## config.mk

```make
export PLATFORM = ihp-sg13g2
export DESIGN_NAME = maple_tx
export DESIGN_NICKNAME = d
export VERILOG_FILES = /design/src/rtl/maple_pkg.sv /design/src/rtl/maple_tick.sv /design/src/rtl/maple_tx.sv
export SDC_FILE = /design/constraint.sdc
export NUM_CORES = 1
export LEC_CHECK = 0
export BUFFER_PORTS_ARGS = -buffer_cell sg13g2_buf_2
export CAP_MARGIN = 20
export CELL_PAD_IN_SITES_DETAIL_PLACEMENT = 1
export CELL_PAD_IN_SITES_GLOBAL_PLACEMENT = 1
export CORE_AREA = 20 20 160 94
export DETAILED_ROUTE_END_ITERATION = 7
export DIE_AREA = 0 0 180 114
export PLACE_DENSITY = 0.82
export SLEW_MARGIN = 25
export SYNTH_ARGS = -nofsm -noshare
export SYNTH_HDL_FRONTEND = slang
export SYNTH_SLANG_ARGS = --single-unit
```

## constraint.sdc

```tcl
create_clock -name clk -period 1.55 [get_ports clk]
set_input_delay 0.31 -clock clk [delete_from_list [all_inputs] [get_ports clk]]
set_output_delay 0.31 -clock clk [all_outputs]
set_load 0.05 [all_outputs]
```

## src/rtl/maple_pkg.sv

```systemverilog
// Maple bus transmitter shared definitions.
// State encoding, phase lengths and fixed line patterns.
package maple_pkg;

  typedef enum logic [2:0] {
    IDLE,
    WAIT_DATA,
    PRE,
    START,
    DATA,
    END,
    POST
  } state_e;

  localparam logic [3:0] START_STEPS   = 4'd10;
  localparam logic [3:0] END_STEPS     = 4'd6;
  localparam logic [1:0] STEPS_PER_BIT = 2'd3;

  // {A,B} for START step s: A low, four B pulses, A high
  function automatic logic [1:0] start_ab(input logic [3:0] s);
    logic [1:0] ab;
    ab = {1'b0, ~s[0]};
    if (s == 4'd0) ab = 2'b01;
    if (s == START_STEPS - 4'd1) ab = 2'b11;
    return ab;
  endfunction

  // {A,B} for END step s: B low, two A pulses, B high
  function automatic logic [1:0] end_ab(input logic [3:0] s);
    logic [1:0] ab;
    ab = {~s[0], 1'b0};
    if (s == END_STEPS - 4'd1) ab = 2'b11;
    return ab;
  endfunction

endpackage

```

## src/rtl/maple_tick.sv

```systemverilog
// Bus step strobe generator.
// Counter is held at zero whenever stepping is disabled.
module maple_tick
  import maple_pkg::*;
#(
  parameter int TICK_CYCLES = 25
) (
  input  logic clk,
  input  logic rst,
  input  logic en_i,
  output logic tick_o
);

  localparam int W = (TICK_CYCLES > 1) ? $clog2(TICK_CYCLES) : 1;
  localparam logic [W-1:0] LAST = W'(TICK_CYCLES - 1);

  logic [W-1:0] cnt_q;

  assign tick_o = en_i && (cnt_q == LAST);

  always_ff @(posedge clk or negedge rst) begin
    if (!rst) begin
      cnt_q <= '0;
    end else if (!en_i || tick_o) begin
      cnt_q <= '0;
    end else begin
      cnt_q <= cnt_q + W'(1);
    end
  end

endmodule

```

## src/rtl/maple_tx.sv

```systemverilog
// Maple bus frame transmitter.
// Pulls payload bytes from a FIFO and drives the A/B bus lines.
module maple_tx
  import maple_pkg::*;
#(
  parameter int TICK_CYCLES = 25
) (
  input  logic       clk,
  input  logic       rst,
  input  logic       start,
  input  logic [7:0] byte_count,
  input  logic [7:0] fifo_data,
  input  logic       fifo_avail,
  input  logic [7:0] fifo_avail_cnt,
  output logic       fifo_strobe,
  output logic       sdcka,
  output logic       sdckb,
  output logic       drive_en,
  output logic       busy,
  output logic       done
);

  state_e     state_q;
  logic [7:0] cnt_q;
  logic [7:0] sh_q;
  logic [3:0] step_q;
  logic [2:0] bit_q;
  logic [1:0] sub_q;
  logic       a_q;
  logic       b_q;
  logic       de_q;
  logic       strobe_q;
  logic       busy_q;
  logic       done_q;
  logic       tick;
  logic       tick_en;
  logic       start_last;
  logic       bit_last;

  assign tick_en = !(state_q == IDLE || state_q == WAIT_DATA);

  maple_tick #(
    .TICK_CYCLES(TICK_CYCLES)
  ) u_tick (
    .clk   (clk),
    .rst   (rst),
    .en_i  (tick_en),
    .tick_o(tick)
  );

  assign start_last = (state_q == START) &&
                      (step_q == START_STEPS - 4'd1);
  assign bit_last   = (state_q == DATA) && (bit_q == 3'd0) &&
                      (sub_q == STEPS_PER_BIT - 2'd1);

  always_ff @(posedge clk or negedge rst) begin
    if (!rst) begin
      state_q  <= IDLE;
      cnt_q    <= '0;
      sh_q     <= '0;
      step_q   <= '0;
      bit_q    <= '0;
      sub_q    <= '0;
      a_q      <= 1'b1;
      b_q      <= 1'b1;
      de_q     <= 1'b0;
      strobe_q <= 1'b0;
      busy_q   <= 1'b0;
      done_q   <= 1'b0;
    end else begin
      strobe_q <= 1'b0;
      done_q   <= 1'b0;
      // byte boundary: either the payload ends or the next head byte loads
      if (tick && (start_last || bit_last)) begin
        if (cnt_q == 8'd0) begin
          state_q      <= END;
          step_q       <= '0;
          {a_q, b_q}   <= end_ab(4'd0);
        end else begin
          state_q  <= DATA;
          sh_q     <= fifo_data;
          bit_q    <= 3'd7;
          sub_q    <= '0;
          b_q      <= fifo_data[7];
          strobe_q <= fifo_avail;
          cnt_q    <= cnt_q - 8'd1;
        end
      end else begin
        unique case (state_q)
          IDLE: begin
            if (start && !done_q) begin
              cnt_q   <= byte_count;
              busy_q  <= 1'b1;
              state_q <= WAIT_DATA;
            end
          end
          WAIT_DATA: begin
            if (fifo_avail_cnt >= cnt_q) begin
              state_q <= PRE;
              de_q    <= 1'b1;
              a_q     <= 1'b1;
              b_q     <= 1'b1;
            end
          end
          PRE: begin
            if (tick) begin
              state_q    <= START;
              step_q     <= '0;
              {a_q, b_q} <= start_ab(4'd0);
            end
          end
          START: begin
            if (tick) begin
              step_q     <= step_q + 4'd1;
              {a_q, b_q} <= start_ab(step_q + 4'd1);
            end
          end
          DATA: begin
            if (tick) begin
              if (sub_q == STEPS_PER_BIT - 2'd1) begin
                // odd positions clock on A, so the next bit's data is on A
                bit_q <= bit_q - 3'd1;
                sub_q <= '0;
                if (bit_q[0]) a_q <= sh_q[bit_q - 3'd1];
                else          b_q <= sh_q[bit_q - 3'd1];
              end else begin
                sub_q <= sub_q + 2'd1;
                if (sub_q == 2'd0) begin
                  if (bit_q[0]) a_q <= 1'b0;
                  else          b_q <= 1'b0;
                end else begin
                  if (bit_q[0]) b_q <= 1'b1;
                  else          a_q <= 1'b1;
                end
              end
            end
          end
          END: begin
            if (tick) begin
              if (step_q == END_STEPS - 4'd1) begin
                state_q <= POST;
                a_q     <= 1'b1;
                b_q     <= 1'b1;
              end else begin
                step_q     <= step_q + 4'd1;
                {a_q, b_q} <= end_ab(step_q + 4'd1);
              end
            end
          end
          POST: begin
            if (tick) begin
              state_q <= IDLE;
              de_q    <= 1'b0;
              done_q  <= 1'b1;
              busy_q  <= 1'b0;
            end
          end
          default: state_q <= IDLE;
        endcase
      end
    end
  end

  assign fifo_strobe = strobe_q;
  assign sdcka       = a_q;
  assign sdckb       = b_q;
  assign drive_en    = de_q;
  assign busy        = busy_q;
  assign done        = done_q;

endmodule

```

==> results by group, run 1 <==
Status
  • Outcome: finished, final reports clean

Global routing
  • Largest net degree at the start of global routing: 9
  • Global-route wire length before repair: 15.5 mm
  • Grt ovf: 0
  • Number of global-route vias before repair: roughly 2400
  • Antenna violations before repair: 0
  • Gr usage total: under 10%

Floorplanning
  • I/O pin cnt: 34
  • Core area: 9500 sq um
  • Die X: about 180 microns
  • Chip Height: 114 microns
  • FP Rows: 18
  • Area of the die: 20500 sq um
  • Tap Cells: 0
  • Initial core utilization: 46.6%

Finish
  • Layout area overhead: 14.1%
  • Fillers: 669
  • Non-Filler Instances: 358
  • Fin nets: just under 400
  • Final Cell Area: 5050 sq um
  • Inserted Diodes: 0
  • Share of cells above drive strength 1: about 15%

Clocking
  • CTS Hold Bufs: 0
  • Latest clock arrival within the worst-skew pair: 0.17 ns
  • CTS Buf Count: 9
  • Worst-path clk slew: 0.03 ns
  • Root Driver: buf_8
  • TritonCTS clock tree: built
  • Max clock buf depth: 2
  • Clock net sink count: 39
  • H-tree depth: 3

Route
  • DRC violations left: 0
  • Initial drt markers: 134
  • Metal4 Routed Length: 278 microns
  • DR WL Metal3: 4.27 mm
  • Pre-Repair DR Iteration Count: 4
  • Antenna Nets Post-Route: 0
  • DRT Metal2 WL: 5.08 mm
  • WL per Instance: between 20 and 30 microns
  • Vias/cell: 6.57
  • Routed via count: around 2400
  • Post-Route WL: 9.62 mm

STA
  • Fin. Hold Viols: 0
  • Clk_skew: 0.00264 ns
  • # setup viols final: 0
  • Final Max Tran Viols: 0
  • Tcrit/Tclk final: 93.4%
  • Relative slew margins: 87.2%
  • Max-fanout violation count: 0
  • Fmax: 691 MHz
  • Slew @ Worst Pin: 0.322 ns
  • Min Tclk post-route: 1.45 ns
  • Setup TNS: 0 ns

Critical path
  • Setup CP Type: flip-flop to flip-flop
  • Reg2reg path depth: 8
  • Crit. path cell count: 8
  • Startpoint types: flip-flop
  • CP max-delay cell: dfrbpq_1
  • Crit path cell chain: buf_1 > nand3b_1 > a21o_1 > a221oi_1 > o21ai_1 > buf_1 > o21ai_1 > o21ai_1
  • Crit-path most repeated cell: o21ai_1
  • Startpoint of the worst-slack reg-to-reg timing path: state_q[0]$_DFFE_PN0P_
  • Worst Path Arrival: about 1.5 ns
  • CP Buf/Inv Count: 2
  • Critical Path Start: state_q[0]$_DFFE_PN0P_
  • Crit. End Element: flip-flop
  • Worst R2R Setup Slack: 0.10 ns
  • Worst Path Max Fanout: 8
  • Critical path's largest stage delay: 0.25 ns
  • CP top delay family: compound AO/OA/AOI/OAI gates
  • Required time of the critical path: ~1.6 ns

Placed design
  • Post-DP HPWL: 7.71 mm
  • Final Wtd Congestion: 0.528
  • Post-DP Area: 4800 sq um
  • Placed cell count: 345
  • Port Buffers: 33

Synth
  • Cell area after synthesis: 4430 sq um
  • Post-synthesis compound-gate area fraction: 19.6%
  • Syn Inst Count: between 200 and 300
  • FF+latch count, synth: 39
  • Library cells used by synthesis: 31
  • Multiplexer share of the synthesized area: 5.74%
  • Xor/xnor share of the synthesized area: 1.64%
  • Synth warn: 1
  • Sequential area share after synthesis: 43.1%
  • Most used flip-flop cell after synthesis: dfrbpq_1
  • Simple-Gate Fraction of Synth Area: 24.0%
  • Largest family of logic cells by synthesized area: simple AND/OR/NAND/NOR gates
  • Mean area per synthesized cell: 15.0 sq um
  • Syn_nets: 324

Power and ir drop
  • Leak pwr: approximately 260 nW
  • Total power: around 3.2 mW
  • Worst vdd ir: 9310 uV
  • Pwr per Cell Area: 635 nW/um^2

Flow run
  • Max-Cap Viols: 0

Min path
  • WHS Path Cells: 2
  • Min-Delay Path Class: flip-flop to flip-flop
  • Min-Delay Startpoint: drive_en$_DFFE_PN0P_
synth_stat cells (5+ instances only):
cell type	number	area [sq um]
nand2b_1	16	145
mux2_1	14	254
nor2_1	19	138
a22oi_1	11	119
o21ai_1	45	408
nand3_1	14	127
a221oi_1	5	72.6
buf_1	7	50.8
and2_1	8	72.6
a21oi_1	18	163
nor3_1	12	109
nand2_1	20	145
nor2b_1	10	90.7
a21o_1	7	88.9
dfrbpq_1	39	1910
inv_1	17	92.5
layout make-up:
cell class              instances  area (sq um)  share of cell area [%]
clock buffers                   9           212                    4.20
clock inverters                 1          5.44                   0.108
inverters                      17          92.5                    1.83
multi-input cells             224          2260                    44.7
flip-flops and latches         39          1910                    37.8
repair buffers                 68           573                    11.3
power by group:
part	total, mW	internal (mW)	switching [mW]
Sequential	1.75	1.60	0.144
Combinational	0.763	0.323	0.439
Clock	0.698	0.428	0.270
Total	3.21	2.35	0.854
worst paths after layout:
| check | endpoint |
|---|---|
| setup / recovery | step_q[1]$_DFFE_PN0P_ |
| hold / removal | drive_en$_DFFE_PN0P_ |
| setup reg to reg | step_q[1]$_DFFE_PN0P_ |
| hold reg to reg | drive_en$_DFFE_PN0P_ |
| max in group asynchronous | cnt_q[3]$_DFFE_PN0P_ |
| min in group asynchronous | step_q[0]$_DFFE_PN0P_ |
metrics by stage:
stage	hold slack (ns)	util, %	worst slack, ns
after global routing	0.287	53.2	-0.0164
final	0.293	53.2	0.103
after detailed placement	0.292	50.5	0.0834
after floorplan	0.288	-	0.271
after CTS	0.290	52.8	0.0730
after global placement	0.283	50.5	0.127
worst min-delay path, stage by stage (launching register included):
cell	delay, ns
dfrbpq_1	0.17
inv_1	0.03
a21oi_1	0.05
metal layers:
metal   part of all wire [%]  GRT usage [%]  vias up
Metal3                    44           10.2       50
Metal1                     -              -     1195
Metal2                    53           16.9     1106
Metal5                     0              0        -
Metal4                   2.9              0        0
placed cells by master, fill, tap and decap left out, types with 2 or more instances in the layout:
| master | instances |
|---|---|
| o21ai_1 | 45 |
| dfrbpq_1 | 39 |
| buf_2 | 36 |
| buf_1 | 30 |
| nand2_1 | 20 |
| inv_1 | 18 |
| nor2_1 | 18 |
| a21oi_1 | 18 |
| nand2b_1 | 16 |
| nand3_1 | 14 |
| mux2_1 | 14 |
| nor3_1 | 12 |
| a22oi_1 | 11 |
| nor2b_1 | 10 |
| buf_8 | 9 |
| and2_1 | 8 |
| a21o_1 | 7 |
| a221oi_1 | 5 |
| nand4_1 | 4 |
| nand3b_1 | 4 |
| and3_1 | 4 |
| xor2_1 | 3 |
| or2_1 | 2 |
| xnor2_1 | 2 |
| buf_4 | 2 |
sequential cells by signal (all words and copies together) (netlist names):
signal and flops:
busy 1, drive_en 1, done 1, bit_q 3, state_q 3, cnt_q 8
sh_q 8, u_tick.cnt_q 5, step_q 4, sdckb 1, sdcka 1, fifo_strobe 1
sub_q 2
cell families (layout without fill, tap and decap cells):
group / Yosys count / after routing
flip-flops: 39 / 39
AND/OR/NAND/NOR: 118 / 118
multiplexers: 14 / 14
buffers and inverters: 33 / 95
XOR/XNOR: 5 / 5
AO/OA/AOI/OAI: 87 / 87
repair_timing:
item	in CTS	in global routing
setup buffers	0	3
resized for setup	0	1
setup endpoints to repair	0	24
(Power assumes the default switching activity.)
==> inputs of run 2 (changes only) <==
- CORE_AREA: 20 20 160 94 -> 20 20 156 92
- DIE_AREA: 0 0 180 114 -> 0 0 176 112
- HOLD_SLACK_MARGIN: unset -> 0.02
- PLACE_DENSITY: 0.82 -> 0.87
- clock period: 1.55 -> 1.8 ns (I/O delays scaled with it)
==> results by group, run 2 (synthesis gave the netlist of run 1 again) <==
Status
  • Outcome: finished, final reports clean

Floorplanning
  • Die X: 176 microns (-2.2%)
  • Core area: 9240 sq um (-2.7%)
  • FP Rows: 18 (unchanged)
  • I/O pin cnt: 34 (unchanged)
  • Area of the die: 19700 sq um (-3.9%)
  • Initial core utilization: 47.9% (+1.3 points)
  • Tap Cells: 0 (unchanged)
  • Chip Height: 112 microns (-1.8%)

STA
  • Min Tclk post-route: 1.61 ns (+0.165 ns)
  • Final Max Tran Viols: 0 (unchanged)
  • Final Worst Setup Slack: 0.188 ns (+0.0851 ns)
  • Slew @ Worst Pin: 0.329 ns (+0.00748 ns)
  • Max-fanout violation count: 0 (unchanged)
  • Setup TNS: 0 ns (unchanged)
  • Fmax: 620 MHz (-10%)
  • Clk_skew: 0.00480 ns (+0.00215 ns)
  • Fin. Hold Viols: 0 (unchanged)
  • RSZ-0062 raised after global routing: false
  • # setup viols final: 0 (unchanged)
  • Relative slew margins: 86.9% (-0.30 points)
  • Tcrit/Tclk final: 89.6% (-3.8 points)

Global routing
  • Antenna violations before repair: 0 (unchanged)
  • Global-route wire length before repair: 16.6 mm (+7.0%)
  • Number of global-route vias before repair: 2565 (+4.8%)
  • Gr usage total: 7.55% (+1.0 points)
  • Grt ovf: 0 (unchanged)
  • Largest net degree at the start of global routing: 9 (unchanged)

Finish
  • Inserted Diodes: 0 (unchanged)
  • Regs by FF count: cnt_q x8, sh_q x8, u_tick.cnt_q x5
  • Share of cells above drive strength 1: 13.2% (-1.4 points)
  • Layout area overhead: 11.6%
  • Layout Utilization: 53.5% (+0.31 points)
  • Fin nets: 386 (-0.26%)
  • Commonest non-fill, non-tap cell in the layout: o21ai_1
  • Most frequent cells in the layout: o21ai_1, dfrbpq_1, buf_2

Critical path
  • Crit. End Element: flip-flop
  • Worst R2R Setup Slack: 0.19 ns (+0.09 ns)
  • Worst Path Max Fanout: 8 (unchanged)
  • Startpoint types: flip-flop
  • Worst Path Arrival: 1.74 ns (+0.24 ns)
  • Required time of the critical path: 1.93 ns (+0.33 ns)
  • Setup CP Type: flip-flop to flip-flop

Route
  • Antenna Nets Post-Route: 0 (unchanged)
  • Metal4 Routed Length: 218 microns (-22%)
  • Routed via count: 2324 (-1.1%)
  • DRC violations left: 0 (unchanged)
  • Post-Route WL: 10.6 mm (+10%)
  • Pre-Repair DR Iteration Count: 4 (unchanged)
  • DR WL Metal3: 5.40 mm (+27%)
  • DRT Metal2 WL: 4.96 mm (-2.2%)
  • WL per Instance: 29.6 microns (+10%)
  • Initial drt markers: 152 (+13%)
  • Vias/cell: 6.51 (-0.87%)

Power and ir drop
  • Total power: 2.56 mW (-20%)
  • Cell Int Power: 1.84 mW (-22%)
  • Leak pwr: 254 nW (-4.3%)
  • NetSw: 0.720 mW (-16%)
  • Worst vdd ir: 5990 uV (-36%)
  • Sw Ratio: 28.1% (+1.5 points)
  • Pwr per Cell Area: 518 nW/um^2 (-18%)
  • Sequential power share: 58.5% (+4.0 points)
  • Clk pwr share: 15.2% (-6.6 points)
  • Gate power share: 26.3% (+2.5 points)

Clocking
  • Worst-path clk slew: 0.04 ns (about the same)
  • H-tree depth: 3 (unchanged)
  • CTS Hold Bufs: 0 (unchanged)
  • Max clock buf depth: 2 (unchanged)
  • Latest clock arrival within the worst-skew pair: 0.24 ns (+0.07 ns)
  • # resized after CTS: 0 (unchanged)
  • Clock net sink count: 39 (unchanged)
  • TritonCTS clock tree: built
  • CTS Buf Count: 9 (unchanged)
  • Root Driver: buf_4

Flow run
  • Max-Cap Viols: 0 (unchanged)

Placed design
  • Port Buffers: 33 (unchanged)
  • Final Wtd Congestion: 0.500 (-5.3%)
  • Post-DP HPWL: 8.37 mm (+8.6%)
  • Dpl ws: 0.123 ns (+0.0396 ns)

Min path
  • Min-Delay Path Class: input pin to flip-flop
-- run 2: final timing paths --
kind	start	endpoint	depth (start not counted)
min in group asynchronous	rst	bit_q[0]$_DFFE_PN0P_	1
max	state_q[1]$_DFFE_PN0P_	cnt_q[2]$_DFFE_PN0P_	8
max in group asynchronous	rst	sdckb$_DFFE_PN1P_	3
max reg2reg	state_q[1]$_DFFE_PN0P_	cnt_q[2]$_DFFE_PN0P_	8
min	fifo_avail	fifo_strobe$_DFF_PN0_	2
min reg2reg	drive_en$_DFFE_PN0P_	drive_en$_DFFE_PN0P_	2
-- run 2: final cells by class --
cell class                 count  area, sq um
clock buffer                   9          131
clock inverter                 1         5.44
fill                         659         4300
inverter                      17         92.5
multi-input combinational    224         2260
sequential                    39         1910
timing repair buffer          67          548
-- run 2: timing repair --
action	4_1_cts	5_1_grt
setup buffers	0	2
setup endpoints to repair	0	4
endpoints found under the hold margin	0	0
-- run 2: critical path: stages, from the launching register on --
cell	delay, ns
dfrbpq_1	0.24
buf_1	0.16
nand2b_2	0.14
or3_1	0.24
a21o_1	0.21
o21ai_1	0.11
buf_1	0.19
o21ai_1	0.08
a21o_1	0.12
-- run 2: metal layers --
metal   track usage, %  vias up  share of wire [%]
Metal3            13.5       46                 51
Metal4           0.118        0                2.1
Metal2            17.0     1087                 47
Metal5          0.0178        -                  0
Metal1               -     1191                  -
-- run 2: metrics by stage --
stage	area [sq um]	std cells	hold slack [ns]
after floorplan	4430	296	0.288
after global placement	4790	345	0.281
after detailed placement	4790	345	0.296
after CTS	4930	355	0.287
after global routing	4940	357	0.274
final	4940	357	0.289
-- run 2: power by group through the flow --
stage	clock network [mW]	registers, mW	logic, mW
floorplan	0	1.46	0.495
global placement	0	1.50	0.638
detailed placement	0	1.51	0.660
CTS	0.393	1.50	0.664
global route	0.427	1.51	0.741
finish	0.389	1.50	0.673
